### src/rtl/sdram_cmd_sched_if.sv
// Request/acknowledge and command-strobe bundle between the requesters and
// the SDRAM command scheduler.
interface sdram_cmd_sched_if;
  logic host_req;
  logic host_wr;
  logic ref_req;
  logic mode_req;
  logic cmd_act;
  logic cmd_rd;
  logic cmd_wr;
  logic cmd_pre;
  logic cmd_ref;
  logic cmd_lmr;
  logic cmack;
  logic ref_ack;
  logic mode_ack;
  logic busy;

  modport master (
    output host_req, host_wr, ref_req, mode_req,
    input  cmd_act, cmd_rd, cmd_wr, cmd_pre, cmd_ref, cmd_lmr,
    input  cmack, ref_ack, mode_ack, busy
  );

  modport slave (
    input  host_req, host_wr, ref_req, mode_req,
    output cmd_act, cmd_rd, cmd_wr, cmd_pre, cmd_ref, cmd_lmr,
    output cmack, ref_ack, mode_ack, busy
  );
endinterface

### src/rtl/sdram_cmd_sched.sv
// SDRAM command scheduler: fixed-priority arbitration of refresh, load-mode
// and host requests, sequenced into one-cycle strobes with timing waits.
module sdram_cmd_sched #(
  parameter int RCD_CYC = 3,
  parameter int RP_CYC  = 3,
  parameter int RFC_CYC = 7,
  parameter int MRD_CYC = 2,
  parameter int CNT_W   = 4
) (
  input logic             clk0,
  input logic             reset,
  sdram_cmd_sched_if.slave bus
);

  typedef enum logic [2:0] {
    IDLE,
    ACT_WAIT,
    PRE_WAIT,
    REF_PRE,
    REF_WAIT,
    LMR_WAIT
  } state_t;

  localparam logic [CNT_W-1:0] RCD_LD = CNT_W'(RCD_CYC - 1);
  localparam logic [CNT_W-1:0] RP_LD  = CNT_W'(RP_CYC - 1);
  localparam logic [CNT_W-1:0] RFC_LD = CNT_W'(RFC_CYC - 1);
  localparam logic [CNT_W-1:0] MRD_LD = CNT_W'(MRD_CYC - 1);

  state_t           state;
  logic [CNT_W-1:0] cnt;
  logic             wr_lat;
  logic             cmd_act, cmd_rd, cmd_wr, cmd_pre, cmd_ref, cmd_lmr;
  logic             cmack, ref_ack, mode_ack, busy;

  // Strobes and acks default low so each is a single-cycle pulse; the wait
  // counter is reloaded on every state entry and exits when it reaches zero.
  always_ff @(posedge clk0) begin
    if (reset) begin
      state    <= IDLE;
      cnt      <= '0;
      wr_lat   <= 1'b0;
      cmd_act  <= 1'b0;
      cmd_rd   <= 1'b0;
      cmd_wr   <= 1'b0;
      cmd_pre  <= 1'b0;
      cmd_ref  <= 1'b0;
      cmd_lmr  <= 1'b0;
      cmack    <= 1'b0;
      ref_ack  <= 1'b0;
      mode_ack <= 1'b0;
      busy     <= 1'b0;
    end else begin
      cmd_act  <= 1'b0;
      cmd_rd   <= 1'b0;
      cmd_wr   <= 1'b0;
      cmd_pre  <= 1'b0;
      cmd_ref  <= 1'b0;
      cmd_lmr  <= 1'b0;
      cmack    <= 1'b0;
      ref_ack  <= 1'b0;
      mode_ack <= 1'b0;
      case (state)
        IDLE: begin
          if (bus.ref_req) begin
            cmd_pre <= 1'b1;
            cnt     <= RP_LD;
            state   <= REF_PRE;
            busy    <= 1'b1;
          end else if (bus.mode_req) begin
            cmd_lmr  <= 1'b1;
            mode_ack <= 1'b1;
            cnt      <= MRD_LD;
            state    <= LMR_WAIT;
            busy     <= 1'b1;
          end else if (bus.host_req) begin
            cmd_act <= 1'b1;
            wr_lat  <= bus.host_wr;
            cnt     <= RCD_LD;
            state   <= ACT_WAIT;
            busy    <= 1'b1;
          end
        end
        ACT_WAIT: begin
          if (cnt == '0) begin
            cmd_wr <= wr_lat;
            cmd_rd <= !wr_lat;
            cmack  <= 1'b1;
            cnt    <= RP_LD;
            state  <= PRE_WAIT;
          end else begin
            cnt <= cnt - CNT_W'(1);
          end
        end
        REF_PRE: begin
          if (cnt == '0) begin
            cmd_ref <= 1'b1;
            ref_ack <= 1'b1;
            cnt     <= RFC_LD;
            state   <= REF_WAIT;
          end else begin
            cnt <= cnt - CNT_W'(1);
          end
        end
        PRE_WAIT, REF_WAIT, LMR_WAIT: begin
          if (cnt == '0) begin
            state <= IDLE;
            busy  <= 1'b0;
          end else begin
            cnt <= cnt - CNT_W'(1);
          end
        end
        default: begin
          state <= IDLE;
          busy  <= 1'b0;
        end
      endcase
    end
  end

  assign bus.cmd_act  = cmd_act;
  assign bus.cmd_rd   = cmd_rd;
  assign bus.cmd_wr   = cmd_wr;
  assign bus.cmd_pre  = cmd_pre;
  assign bus.cmd_ref  = cmd_ref;
  assign bus.cmd_lmr  = cmd_lmr;
  assign bus.cmack    = cmack;
  assign bus.ref_ack  = ref_ack;
  assign bus.mode_ack = mode_ack;
  assign bus.busy     = busy;

endmodule

### src/flat_wrapper.sv
// flat-port wrapper written by rule: the top's interface ports become plain ports
module sdram_cmd_sched_flat 
#(
  parameter int RCD_CYC = 3,
  parameter int RP_CYC  = 3,
  parameter int RFC_CYC = 7,
  parameter int MRD_CYC = 2,
  parameter int CNT_W   = 4
)
  (clk0, reset, bus_host_req, bus_host_wr, bus_ref_req, bus_mode_req, bus_cmd_act, bus_cmd_rd, bus_cmd_wr, bus_cmd_pre, bus_cmd_ref, bus_cmd_lmr, bus_cmack, bus_ref_ack, bus_mode_ack, bus_busy);
  sdram_cmd_sched_if bus_i ();
  input logic clk0;
  input logic reset;
  input wire logic [$bits(bus_i.host_req)-1:0] bus_host_req;
  input wire logic [$bits(bus_i.host_wr)-1:0] bus_host_wr;
  input wire logic [$bits(bus_i.ref_req)-1:0] bus_ref_req;
  input wire logic [$bits(bus_i.mode_req)-1:0] bus_mode_req;
  output wire logic [$bits(bus_i.cmd_act)-1:0] bus_cmd_act;
  output wire logic [$bits(bus_i.cmd_rd)-1:0] bus_cmd_rd;
  output wire logic [$bits(bus_i.cmd_wr)-1:0] bus_cmd_wr;
  output wire logic [$bits(bus_i.cmd_pre)-1:0] bus_cmd_pre;
  output wire logic [$bits(bus_i.cmd_ref)-1:0] bus_cmd_ref;
  output wire logic [$bits(bus_i.cmd_lmr)-1:0] bus_cmd_lmr;
  output wire logic [$bits(bus_i.cmack)-1:0] bus_cmack;
  output wire logic [$bits(bus_i.ref_ack)-1:0] bus_ref_ack;
  output wire logic [$bits(bus_i.mode_ack)-1:0] bus_mode_ack;
  output wire logic [$bits(bus_i.busy)-1:0] bus_busy;
  assign bus_i.host_req = bus_host_req;
  assign bus_i.host_wr = bus_host_wr;
  assign bus_i.ref_req = bus_ref_req;
  assign bus_i.mode_req = bus_mode_req;
  assign bus_cmd_act = bus_i.cmd_act;
  assign bus_cmd_rd = bus_i.cmd_rd;
  assign bus_cmd_wr = bus_i.cmd_wr;
  assign bus_cmd_pre = bus_i.cmd_pre;
  assign bus_cmd_ref = bus_i.cmd_ref;
  assign bus_cmd_lmr = bus_i.cmd_lmr;
  assign bus_cmack = bus_i.cmack;
  assign bus_ref_ack = bus_i.ref_ack;
  assign bus_mode_ack = bus_i.mode_ack;
  assign bus_busy = bus_i.busy;
  sdram_cmd_sched #(.RCD_CYC(RCD_CYC), .RP_CYC(RP_CYC), .RFC_CYC(RFC_CYC), .MRD_CYC(MRD_CYC), .CNT_W(CNT_W)) u_core (.clk0(clk0), .reset(reset), .bus(bus_i));
endmodule
### config.mk
export PLATFORM = asap7
export DESIGN_NAME = sdram_cmd_sched_flat
export DESIGN_NICKNAME = d
export VERILOG_FILES = /design/src/rtl/sdram_cmd_sched_if.sv /design/src/rtl/sdram_cmd_sched.sv /design/src/flat_wrapper.sv
export SDC_FILE = /design/constraint.sdc
export NUM_CORES = 1
export LEC_CHECK = 0
export BUFFER_PORTS_ARGS = -buffer_cell BUFx2_ASAP7_75t_R
export CAP_MARGIN = 20
export CORE_UTILIZATION = 30
export CORNER = BC
export CTS_CLUSTER_SIZE = 28
export DETAILED_ROUTE_END_ITERATION = 10
export GPL_TIMING_DRIVEN = 0
export HOLD_SLACK_MARGIN = 15.0
export SYNTH_ARGS = -nofsm -noshare
export SYNTH_HDL_FRONTEND = slang
export SYNTH_SLANG_ARGS = --single-unit
### constraint.sdc
# times in ps, capacitances in fF
create_clock -name clk0 -period 267 [get_ports clk0]
set_clock_uncertainty 5 [all_clocks]
set_input_delay 53.4 -clock clk0 [delete_from_list [all_inputs] [get_ports clk0]]
set_output_delay 53.4 -clock clk0 [all_outputs]
set_load 5 [all_outputs]
==> metrics.csv, run 1 <==
stage,metric,value,unit
worst_setup_path,cp-start-kind,flop,
cts,clock_path_buffers,2,
place,dp_hpwl,160.8,um
global_routing,first_global_vias,807,
outcome,outcome,completed,
cts,cts_tree,done,
worst_setup_path,critPathCaptureType,flop,
pwr,cellInternalPower,0.2825,mW
yosys,synth_cell_type_count,27,
floorplanning,die_h,8.404,um
routing,post-route-drc-count,0,
final_layout,fillers,201,
timing,setup_viol,0,
cts,post_cts_resized,0,
cts,path_clk_slew,22,ps
routing,wl_per_cell,1.274,um
floorplanning,ios,16,
place,preCtsSetupSlack,64.31,ps
floorplanning,core-area,39.57,sq um
timing,hold_viol,0,
pwr,switching_share,39.04,%
cts,cts-buffers-inserted,3,
final_layout,final_nets,125,
final_layout,final_area,15.00,sq um
place,gp_congestion,0.4595,
final_layout,final_common_cell,BUFx2,
cts,postCtsHoldBufs,0,
floorplanning,row_count,23,
yosys,netlist_area,12.31,sq um
place,portBuffers,14,
timing,max_slew_margin,79.16,%
global_routing,grt_pass1_wl,355,um
routing,first_pass_iters,2,
cts,clock-sinks,16,
yosys,ys_seq_area_share,37.91,%
cts,clock_latency,33,ps
hold_path,hold_class,in2reg,
timing,fin_ws,78.12,ps
timing,rsz0062_at_grt,no,
place,place_area,14.67,sq um
yosys,yosys_warnings,1,
floorplanning,die_w,8.404,um
global_routing,grt_max_degree,11,
global_routing,grt_overflow,0,
pwr,comb_power_share,56.4,%
timing,fin_setup_tns,0,ps
global_routing,grt_usage,4.016,%
timing,slew_viol_final,0,
floorplanning,initial_core_util,31.10,%
pwr,p_per_area,30890,nW/um^2
yosys,syn_avg_cell_area,0.1231,sq um
routing,dr_total_vias,850,
timing,period_needed,188.9,ps
timing,period_share,70.74,%
timing,worstMarginPinSlew,66.70,ps
pwr,p_sw,0.1809,mW
floorplanning,die_area,70.63,sq um
final_layout,diodes,0,
routing,drtIter0Drc,37,
yosys,ys_seq_elements,16,
yosys,syn_nets,106,
routing,wirelength,209,um
pwr,p_clk_share,11.6,%
pwr,peakVddDrop,6337,uV
worst_setup_path,crit_fanout,8,
worst_setup_path,cp.required,287,ps
cts,htreeDepth,1,
routing,viasPerCell,5.183,
worst_setup_path,worstSetupPathType,reg2reg,
worst_setup_path,cp_data_arrival_time,209,ps
cts,root_buffer,BUFx2,
final_layout,final_cell_mix,"20 x BUFx2, 18 x INVx1, 16 x DFFHQNx1, 8 x AND2x2, 8 x AO21x1",
pwr,power_frac_seq,32.0,%
pwr,p_leak,8.588,nW
timing,fmax,5294,MHz
final_layout,area_growth,21.91,%
cts,cts_setup_buffers,0,
routing,antenna_violating_nets_post_route,0,
yosys,synthCells,100,
job,cap_violations,0,
final_layout,drive_gt1_share,37.29,%
-- area by class of cell --
| cell class | count | area, sq um | area share, % |
|---|---|---|---|
| clock buffers | 4 | 0.3353 | 2.235 |
| multi-input cells | 58 | 6.124 | 40.82 |
| flip-flops and latches | 16 | 4.666 | 31.10 |
| plain buffers | 8 | 0.7290 | 4.859 |
| inverters | 18 | 0.7873 | 5.248 |
| repair buffers | 14 | 1.021 | 6.803 |
| well taps | 46 | 1.341 | 8.941 |
-- power by group through the flow --
stage / clock network (mW) / registers [mW] / logic, mW
final: 0.0539 / 0.148 / 0.261
after global routing: 0.0579 / 0.150 / 0.272
after CTS: 0.0551 / 0.149 / 0.262
after detailed placement: 0 / 0.152 / 0.261
after global placement: 0 / 0.152 / 0.261
after floorplan: 0 / 0.150 / 0.234
-- worst paths after layout --
path | start | endpoint | slack [ps] | depth (start not counted)
max reg2reg | u_core.cnt[0] | u_core.cnt[0] | 78 | 6
min | bus_host_req | u_core.bus.cmd_act | 26 | 2
min reg2reg | u_core.cnt[3] | u_core.cnt[3] | 31 | 1
max | u_core.cnt[0] | u_core.cnt[0] | 78 | 6
-- critical path, stage by stage, from the launching register on --
cell and delay (ps):
DFFHQNx1 55, AND4x1 27, BUFx6f 16, OA21x2 16, AOI211x1 20, AND2x2 29, AOI221x1 10
-- cells in the mapped netlist, drive strengths merged --
cell	count	share of area (%)
AO32	1	0.95
OAI21	3	2.8
OR4	2	1.7
NAND2	4	2.8
AOI211	2	2.8
DFFHQN	16	38
AOI221	1	1.7
NAND3	2	2.6
AND3	3	2.1
AO21	8	5.7
AND4	4	3.4
BUF	8	5.9
INV	18	6.4
AND5	2	1.9
NOR2	6	4.3
OR3	2	1.5
XNOR2	1	1.3
OA21	3	2.5
AOI21	1	0.95
OA211	4	3.8
AO221	1	1.2
AND2	8	5.7
-- per-stage QoR --
stage | std cells | hold WS [ps] | util (%) | power (mW)
after CTS | 164 | 25.72 | 37.91 | 0.4659
after global placement | 160 | 31.08 | 37.07 | 0.4127
after detailed placement | 160 | 31.37 | 37.07 | 0.4132
after global routing | 164 | 25.29 | 37.91 | 0.4797
final | 164 | 26.07 | 37.91 | 0.4634
after floorplan | 100 | 30.11 | - | 0.3841
-- routing by layer --
metal / vias up / part of all wire, % / wire [um] / GRT usage (%)
M6: 0 / 0 / 0 / 0
M2: 435 / 41 / 85 / 8.973
M7: - / 0 / 0 / 0
M4: 9 / 8.6 / 18 / 2.041
M5: 0 / 3.3 / 7 / 1.134
M1: 370 / - / - / -
M3: 36 / 47 / 98 / 7.549
-- cell families (layout without fill, tap and decap cells) --
| group | after synthesis | after routing | synth area share, % |
|---|---|---|---|
| and+or+nand+nor | 33 | 33 | 26.07 |
| DFF | 16 | 16 | 37.91 |
| xor gates and xnor gates | 1 | 1 | 1.303 |
| buffers and inverters | 26 | 44 | 12.32 |
| AOI/OAI and AO/OA | 24 | 24 | 22.39 |
-- flip-flops by register name (all words and copies together) (netlist names) --
register,count
u_core.bus.cmd_wr,1
u_core.bus.cmd_pre,1
u_core.bus.cmd_rd,1
u_core.bus.cmd_lmr,1
u_core.cnt,4
u_core.state,3
u_core.bus.cmack,1
u_core.bus.ref_ack,1
u_core.wr_lat,1
u_core.bus.busy,1
u_core.bus.cmd_act,1
Note: power is estimated with default switching activity, not from simulation.
==> run 2, diff against run 1 <==
--- a/config.mk
+++ b/config.mk
@@ -5,6 +5,7 @@
 export SDC_FILE = /design/constraint.sdc
 export NUM_CORES = 1
 export LEC_CHECK = 0
+export ABC_AREA = 1
 export BUFFER_PORTS_ARGS = -buffer_cell BUFx2_ASAP7_75t_R
 export CAP_MARGIN = 20
 export CORE_UTILIZATION = 30
==> constraint.sdc (replaced) <==
# times in ps, capacitances in fF
create_clock -name clk0 -period 175 [get_ports clk0]
set_clock_uncertainty 5 [all_clocks]
set_input_delay 35 -clock clk0 [delete_from_list [all_inputs] [get_ports clk0]]
set_output_delay 35 -clock clk0 [all_outputs]
set_load 5 [all_outputs]
==> run 2 against run 1 <==
Register-to-register slack got worse by 74 ps. Sequential power grew 55%. Core utilization grew 2.2 points. First-iteration DRC count fell by 41%. Die area up 13%. Sequential share of layout area shrank 5.8 points. Hold slack lost 6.1 ps. Critical path type unchanged.
==> metrics.csv, run 2 <==
stage,metric,value,unit
global_routing,grt_busiest_layer,M3,
pwr,totalPowerFinal,0.8758,mW
final_layout,diodes,0,
floorplanning,row_count,25,
final_layout,final_common_cell,BUFx2,
cts,cts-buffers-inserted,3,
yosys,synth_area_leaders,"DFFHQNx1 32%, NAND2x1 7.9%, NOR2x1 7.3%",
timing,period_share,97.80,%
floorplanning,die_w,8.922,um
yosys,netlist_area,14.38,sq um
routing,drt-m2-wl,89,um
cts,htreeDepth,1,
timing,slew_viol_final,0,
routing,first_pass_iters,2,
yosys,synth_ff_type,DFFHQNx1,
pwr,p_leak,11.64,nW
routing,viasPerCell,4.826,
cts,path_clk_slew,21,ps
final_layout,final_cell_mix,"22 x BUFx2, 19 x INVx1, 14 x DFFHQNx1, 13 x BUFx3",
cts,clock_path_buffers,2,
cts,clock-sinks,16,
routing,route.m3.wl,116,um
yosys,ys_top_cells_by_count,"19 x INVx1, 16 x DFFHQNx1, 13 x NAND2x1",
global_routing,use_m3,7.833,%
hold_path,hold_class,in2reg,
yosys,yosys_warnings,1,
final_layout,largest_reg_flops,4,
global_routing,grt_usage,3.708,%
routing,wl_m4,19,um
timing,fin_setup_tns,0,ps
yosys,ys_seq_area_share,32.45,%
global_routing,first_global_vias,931,
yosys,synthCells,118,
pwr,p_per_area,47180,nW/um^2
final_layout,largest_register,u_core.cnt,
routing,dr_total_vias,970,
floorplanning,ios,16,
place,gp_congestion,0.4772,
yosys,syn_avg_cell_area,0.1218,sq um
timing,whs,19.97,ps
global_routing,grt_max_degree,10,
timing,hold_viol,0,
yosys,yosysTopAreaCellShare,32.45,%
timing,max_slew_margin,83.40,%
place,dp_hpwl,182,um
global_routing,grt_use_m4,1.784,%
final_layout,final_nets,158,
routing,wirelength,232,um
floorplanning,die_h,8.922,um
yosys,async_flop_share,0,%
global_routing,grt_pass1_wl,378,um
floorplanning,core-area,46.29,sq um
yosys,yosys.area.top_type,DFFHQNx1,
timing,period_needed,171.2,ps
yosys,synth.most_common_cell,INVx1,
timing,worstMarginPinSlew,53.12,ps
yosys,synth_cell_type_count,22,
worst_setup_path,worstSetupPathType,reg2reg,
hold_path,hold_depth,3,
routing,wl_per_cell,1.154,um
timing,setup_viol,0,
routing,antenna_violating_nets_post_route,0,
final_layout,fin_util,40.09,%
routing,post-route-drc-count,0,
worst_setup_path,ff2ff_path_depth,7,
outcome,outcome,completed,
cts,cts_tree,done,
job,cap_violations,0,
yosys,syn_nets,124,
timing,fmax,5843,MHz
place,place_area,16.85,sq um
floorplanning,initial_core_util,31.06,%
cts,clock_latency,34,ps
global_routing,use_m2,7.444,%
final_layout,top_regs,"u_core.cnt x4, u_core.state x3",
worst_setup_path,critPathCaptureType,flop,
floorplanning,die_area,79.60,sq um
global_routing,grt_overflow,0,
cts,root_buffer,BUFx2,
final_layout,final_area,18.56,sq um
worst_setup_path,cp-start-kind,flop,
worst_setup_path,cp.required,197,ps
pwr,peakVddDrop,7469,uV
place,portBuffers,14,
routing,drtIter0Drc,22,
final_layout,area_growth,29.11,%
yosys,ys_seq_elements,16,
worst_setup_path,crit_fanout,8,
final_layout,drive_gt1_share,41.72,%
worst_setup_path,cp_data_arrival_time,193,ps
==> run 2: changes by cell type in the layout (fill, tap and decap cells not counted), sizes merged, moves of 3 or more <==
cell	before	now
NOR2	6	18
NAND2	4	15
OA211	4	0
AOI21	1	8
INV	18	21
AND4	4	1
BUF	26	38
==> run 2: metal layers <==
| metal | share of wire [%] | up-vias |
|---|---|---|
| M2 | 38 | 496 |
| M7 | 0 | - |
| M5 | 3.0 | 0 |
| M1 | - | 430 |
| M4 | 8.2 | 10 |
| M3 | 50 | 34 |
| M6 | 0 | 0 |
==> run 2: what timing repair did <==
item                                   4_1_cts  5_1_grt
setup buffers                                1       12
pin swaps                                    4        7
hold buffers                                 2        0
endpoints found under the hold margin        3        0
setup endpoints to repair                    8        6
gates resized for setup                      2        1
==> run 2: layout make-up <==
cell class / instances / area [sq um]
fillers: 248 / 27.73
multi-input cells: 76 / 8.267
flip-flops and latches: 16 / 4.695
repair buffers: 29 / 2.304
well taps: 50 / 1.458
inverters: 21 / 0.9914
plain buffers: 5 / 0.5103
clock buffers: 4 / 0.3353
==> run 2: critical path, cell delays in order (launching register included) <==
cell and delay, ps:
DFFHQNx1 40, BUFx6f 18, NAND2x2 14, NOR2x2 13, NAND2x2 13, OAI21x1 24, AO21x1 28, NOR2x2 8
==> run 2: final timing paths <==
check,startpoint,endpoint,slack (ps)
worst max-delay path,u_core.state[1],u_core.cnt[0],4
worst min-delay path,bus_host_wr,u_core.wr_lat,20
worst max register to register,u_core.state[1],u_core.cnt[0],4
worst min register to register,u_core.wr_lat,u_core.bus.cmd_rd,40
==> run 2: cells by family after synthesis <==
group,Yosys count,share of synthesized area [%]
flops,16,32.45
compound gates,24,18.56
xor+xnor,2,2.231
simple gates,50,36.31
buf+inv,26,10.45
==> run 2: per-stage QoR <==
step / setup WS [ps] / std cells
2_1_floorplan: 2.302 / 118
3_3_place_gp: -7.650 / 182
3_5_place_dp: -9.141 / 182
4_1_cts: -0.06259 / 189
5_1_grt: -0.8534 / 201
6_report: 3.842 / 201
==> run 2: power breakdown <==
group	leakage (nW)	total, mW	switching (mW)	internal [mW]
registers	2.68	0.230	0.0295	0.200
clock network	0.217	0.0849	0.0479	0.0370
logic	8.75	0.561	0.318	0.243
total	11.6	0.876	0.395	0.480
==> run 3, diff against run 2 <==
--- a/config.mk
+++ b/config.mk
@@ -8,12 +8,13 @@
 export ABC_AREA = 1
 export BUFFER_PORTS_ARGS = -buffer_cell BUFx2_ASAP7_75t_R
 export CAP_MARGIN = 20
-export CORE_UTILIZATION = 30
+export CORE_UTILIZATION = 45
 export CORNER = BC
 export CTS_CLUSTER_SIZE = 28
 export DETAILED_ROUTE_END_ITERATION = 10
 export GPL_TIMING_DRIVEN = 0
 export HOLD_SLACK_MARGIN = 15.0
+export PLACE_DENSITY = 0.67
 export SYNTH_ARGS = -nofsm -noshare
 export SYNTH_HDL_FRONTEND = slang
 export SYNTH_SLANG_ARGS = --single-unit
==> run 3 against run 2 <==
Cell count shrank 5.5%. Clock power shrank 3.2%. Clock-buffer cell count is the same. Power shrank 1.5%. Sequential power is essentially flat.
==> metrics.csv, run 3 (same netlist as run 2, synthesis figures left out) <==
stage,metric,value,unit
outcome,outcome,completed,
worst_setup_path,cp_data_arrival_time,190,ps
final_layout,diodes,0,
timing,fin_setup_tns,0,ps
cts,htreeDepth,1,
cts,cts-buffers-inserted,3,
global_routing,grt_max_degree,10,
worst_setup_path,cp.required,195,ps
global_routing,grt_usage,4.792,%
routing,viasPerCell,5.032,
global_routing,grt_pass1_wl,370,um
place,gp_congestion,0.4632,
cts,clock_path_buffers,2,
routing,dr_total_vias,956,
final_layout,largest_reg_flops,4,
pwr,p_sw,0.3920,mW
place,dp_hpwl,175.2,um
hold_path,hold_class,in2reg,
final_layout,top_regs,"u_core.cnt x4, u_core.state x3",
floorplanning,ios,16,
floorplanning,die_w,7.652,um
timing,worstMarginPinSlew,55.47,ps
timing,period_share,97.47,%
worst_setup_path,cp-start-kind,flop,
final_layout,fin_util,59.95,%
floorplanning,die_h,7.652,um
pwr,peakVddDrop,19370,uV
timing,fin_ws,4.430,ps
pwr,p_clk_share,9.5,%
floorplanning,core-area,30.33,sq um
global_routing,first_global_vias,930,
worst_setup_path,slowest_delay,41,ps
place,dp.cells,172,
floorplanning,initial_core_util,47.40,%
cts,clock-sinks,16,
final_layout,final_area,18.18,sq um
worst_setup_path,path_buf_inv,1,
floorplanning,die_area,58.55,sq um
timing,max_slew_margin,82.67,%
final_layout,largest_register,u_core.cnt,
worst_setup_path,critPathCaptureType,flop,
worst_setup_path,slowest_stage,DFFHQNx1,
worst_setup_path,worstSetupPathType,reg2reg,
final_layout,final_common_cell,BUFx2,
routing,drt-m2-wl,78,um
place,place_area,16.56,sq um
routing,post-route-drc-count,0,
place,portBuffers,14,
timing,slew_viol_final,0,
job,cap_violations,0,
cts,cts_tree,done,
final_layout,final_nets,157,
worst_setup_path,cp_top_family,compound AO/OA/AOI/OAI gates,
pwr,p_per_area,47460,nW/um^2
pwr,switching_share,45.42,%
pwr,cellInternalPower,0.4709,mW
final_layout,area_growth,26.47,%
timing,fmax,5863,MHz
routing,antenna_violating_nets_post_route,0,
global_routing,grt_overflow,0,
place,preCtsSetupSlack,-8.974,ps
pwr,p_leak,11.66,nW
final_layout,drive_gt1_share,41.33,%
worst_setup_path,path_cells,BUFx6f -> NAND2x2 -> NOR2x2 -> NAND2x2 -> OAI21x1 -> AO21x1 -> NOR2x2,
timing,period_needed,170.6,ps
routing,wirelength,226,um
routing,first_pass_iters,2,
worst_setup_path,crit_fanout,8,
pwr,totalPowerFinal,0.8629,mW
floorplanning,row_count,20,
timing,whs,20.97,ps
routing,drtIter0Drc,23,
pwr,power_frac_seq,26.6,%
routing,wl_m4,20,um
cts,root_buffer,BUFx2,
routing,wl_per_cell,1.189,um
final_layout,final_cell_mix,"22 x BUFx2, 19 x INVx1, 14 x DFFHQNx1",
cts,path_clk_slew,23,ps
cts,clock_latency,33,ps
routing,route.m3.wl,121,um
timing,setup_viol,0,
final_layout,final_cells,190,
pwr,comb_power_share,63.9,%
timing,hold_viol,0,
[run 3: cell count changes in the layout (fill, tap and decap cells not counted), sizes merged]
cell	delta
BUF	-1
[run 3: tightest hold or removal path, stage by stage]
cell and delay [ps]:
BUFx2 11, AND3x1 10, OA21x2 15
[run 3: area by class of cell]
cell class / count / area [sq um]
fill: 160 / 12.15
multi-input combinational: 76 / 8.267
sequential: 16 / 4.695
timing repair buffer: 28 / 2.216
buffer: 5 / 0.5103
tap: 40 / 1.166
inverter: 21 / 0.9914
clock buffer: 4 / 0.3353
[run 3: timing repair]
item	in CTS	in global routing
hold buffers	2	0
setup buffers	3	9
setup endpoints to repair	6	6
resized for setup	2	1
pin swaps	4	5
hold endpoints to repair	3	0
[run 3: power by group through the flow]
stage | Clock, mW | Sequential, mW | Combinational (mW)
floorplan | 0 | 0.232 | 0.436
global placement | 0 | 0.234 | 0.479
detailed placement | 0 | 0.235 | 0.482
CTS | 0.0847 | 0.230 | 0.507
global route | 0.0887 | 0.231 | 0.574
finish | 0.0822 | 0.229 | 0.551
[run 3: path summary, 6_finish.rpt]
path                                 startpoint                 to  slack [ps]  depth (start not counted)
worst min register to register    u_core.wr_lat  u_core.bus.cmd_rd          40                          1
worst max register to register  u_core.state[1]      u_core.cnt[1]           4                          7
worst min-delay path                bus_host_wr      u_core.wr_lat          21                          3
worst max-delay path            u_core.state[1]      u_core.cnt[1]           4                          7
[run 3: per-layer routing]
metal  global-route usage, %  part of all wire (%)  vias up
M1                         -                     -      428
M2                     9.955                    35      488
M3                     10.34                    54       34
M4                     1.837                   8.8        6
M5                     1.010                   2.2        0
M6                         0                     0        0
M7                         0                     0        -
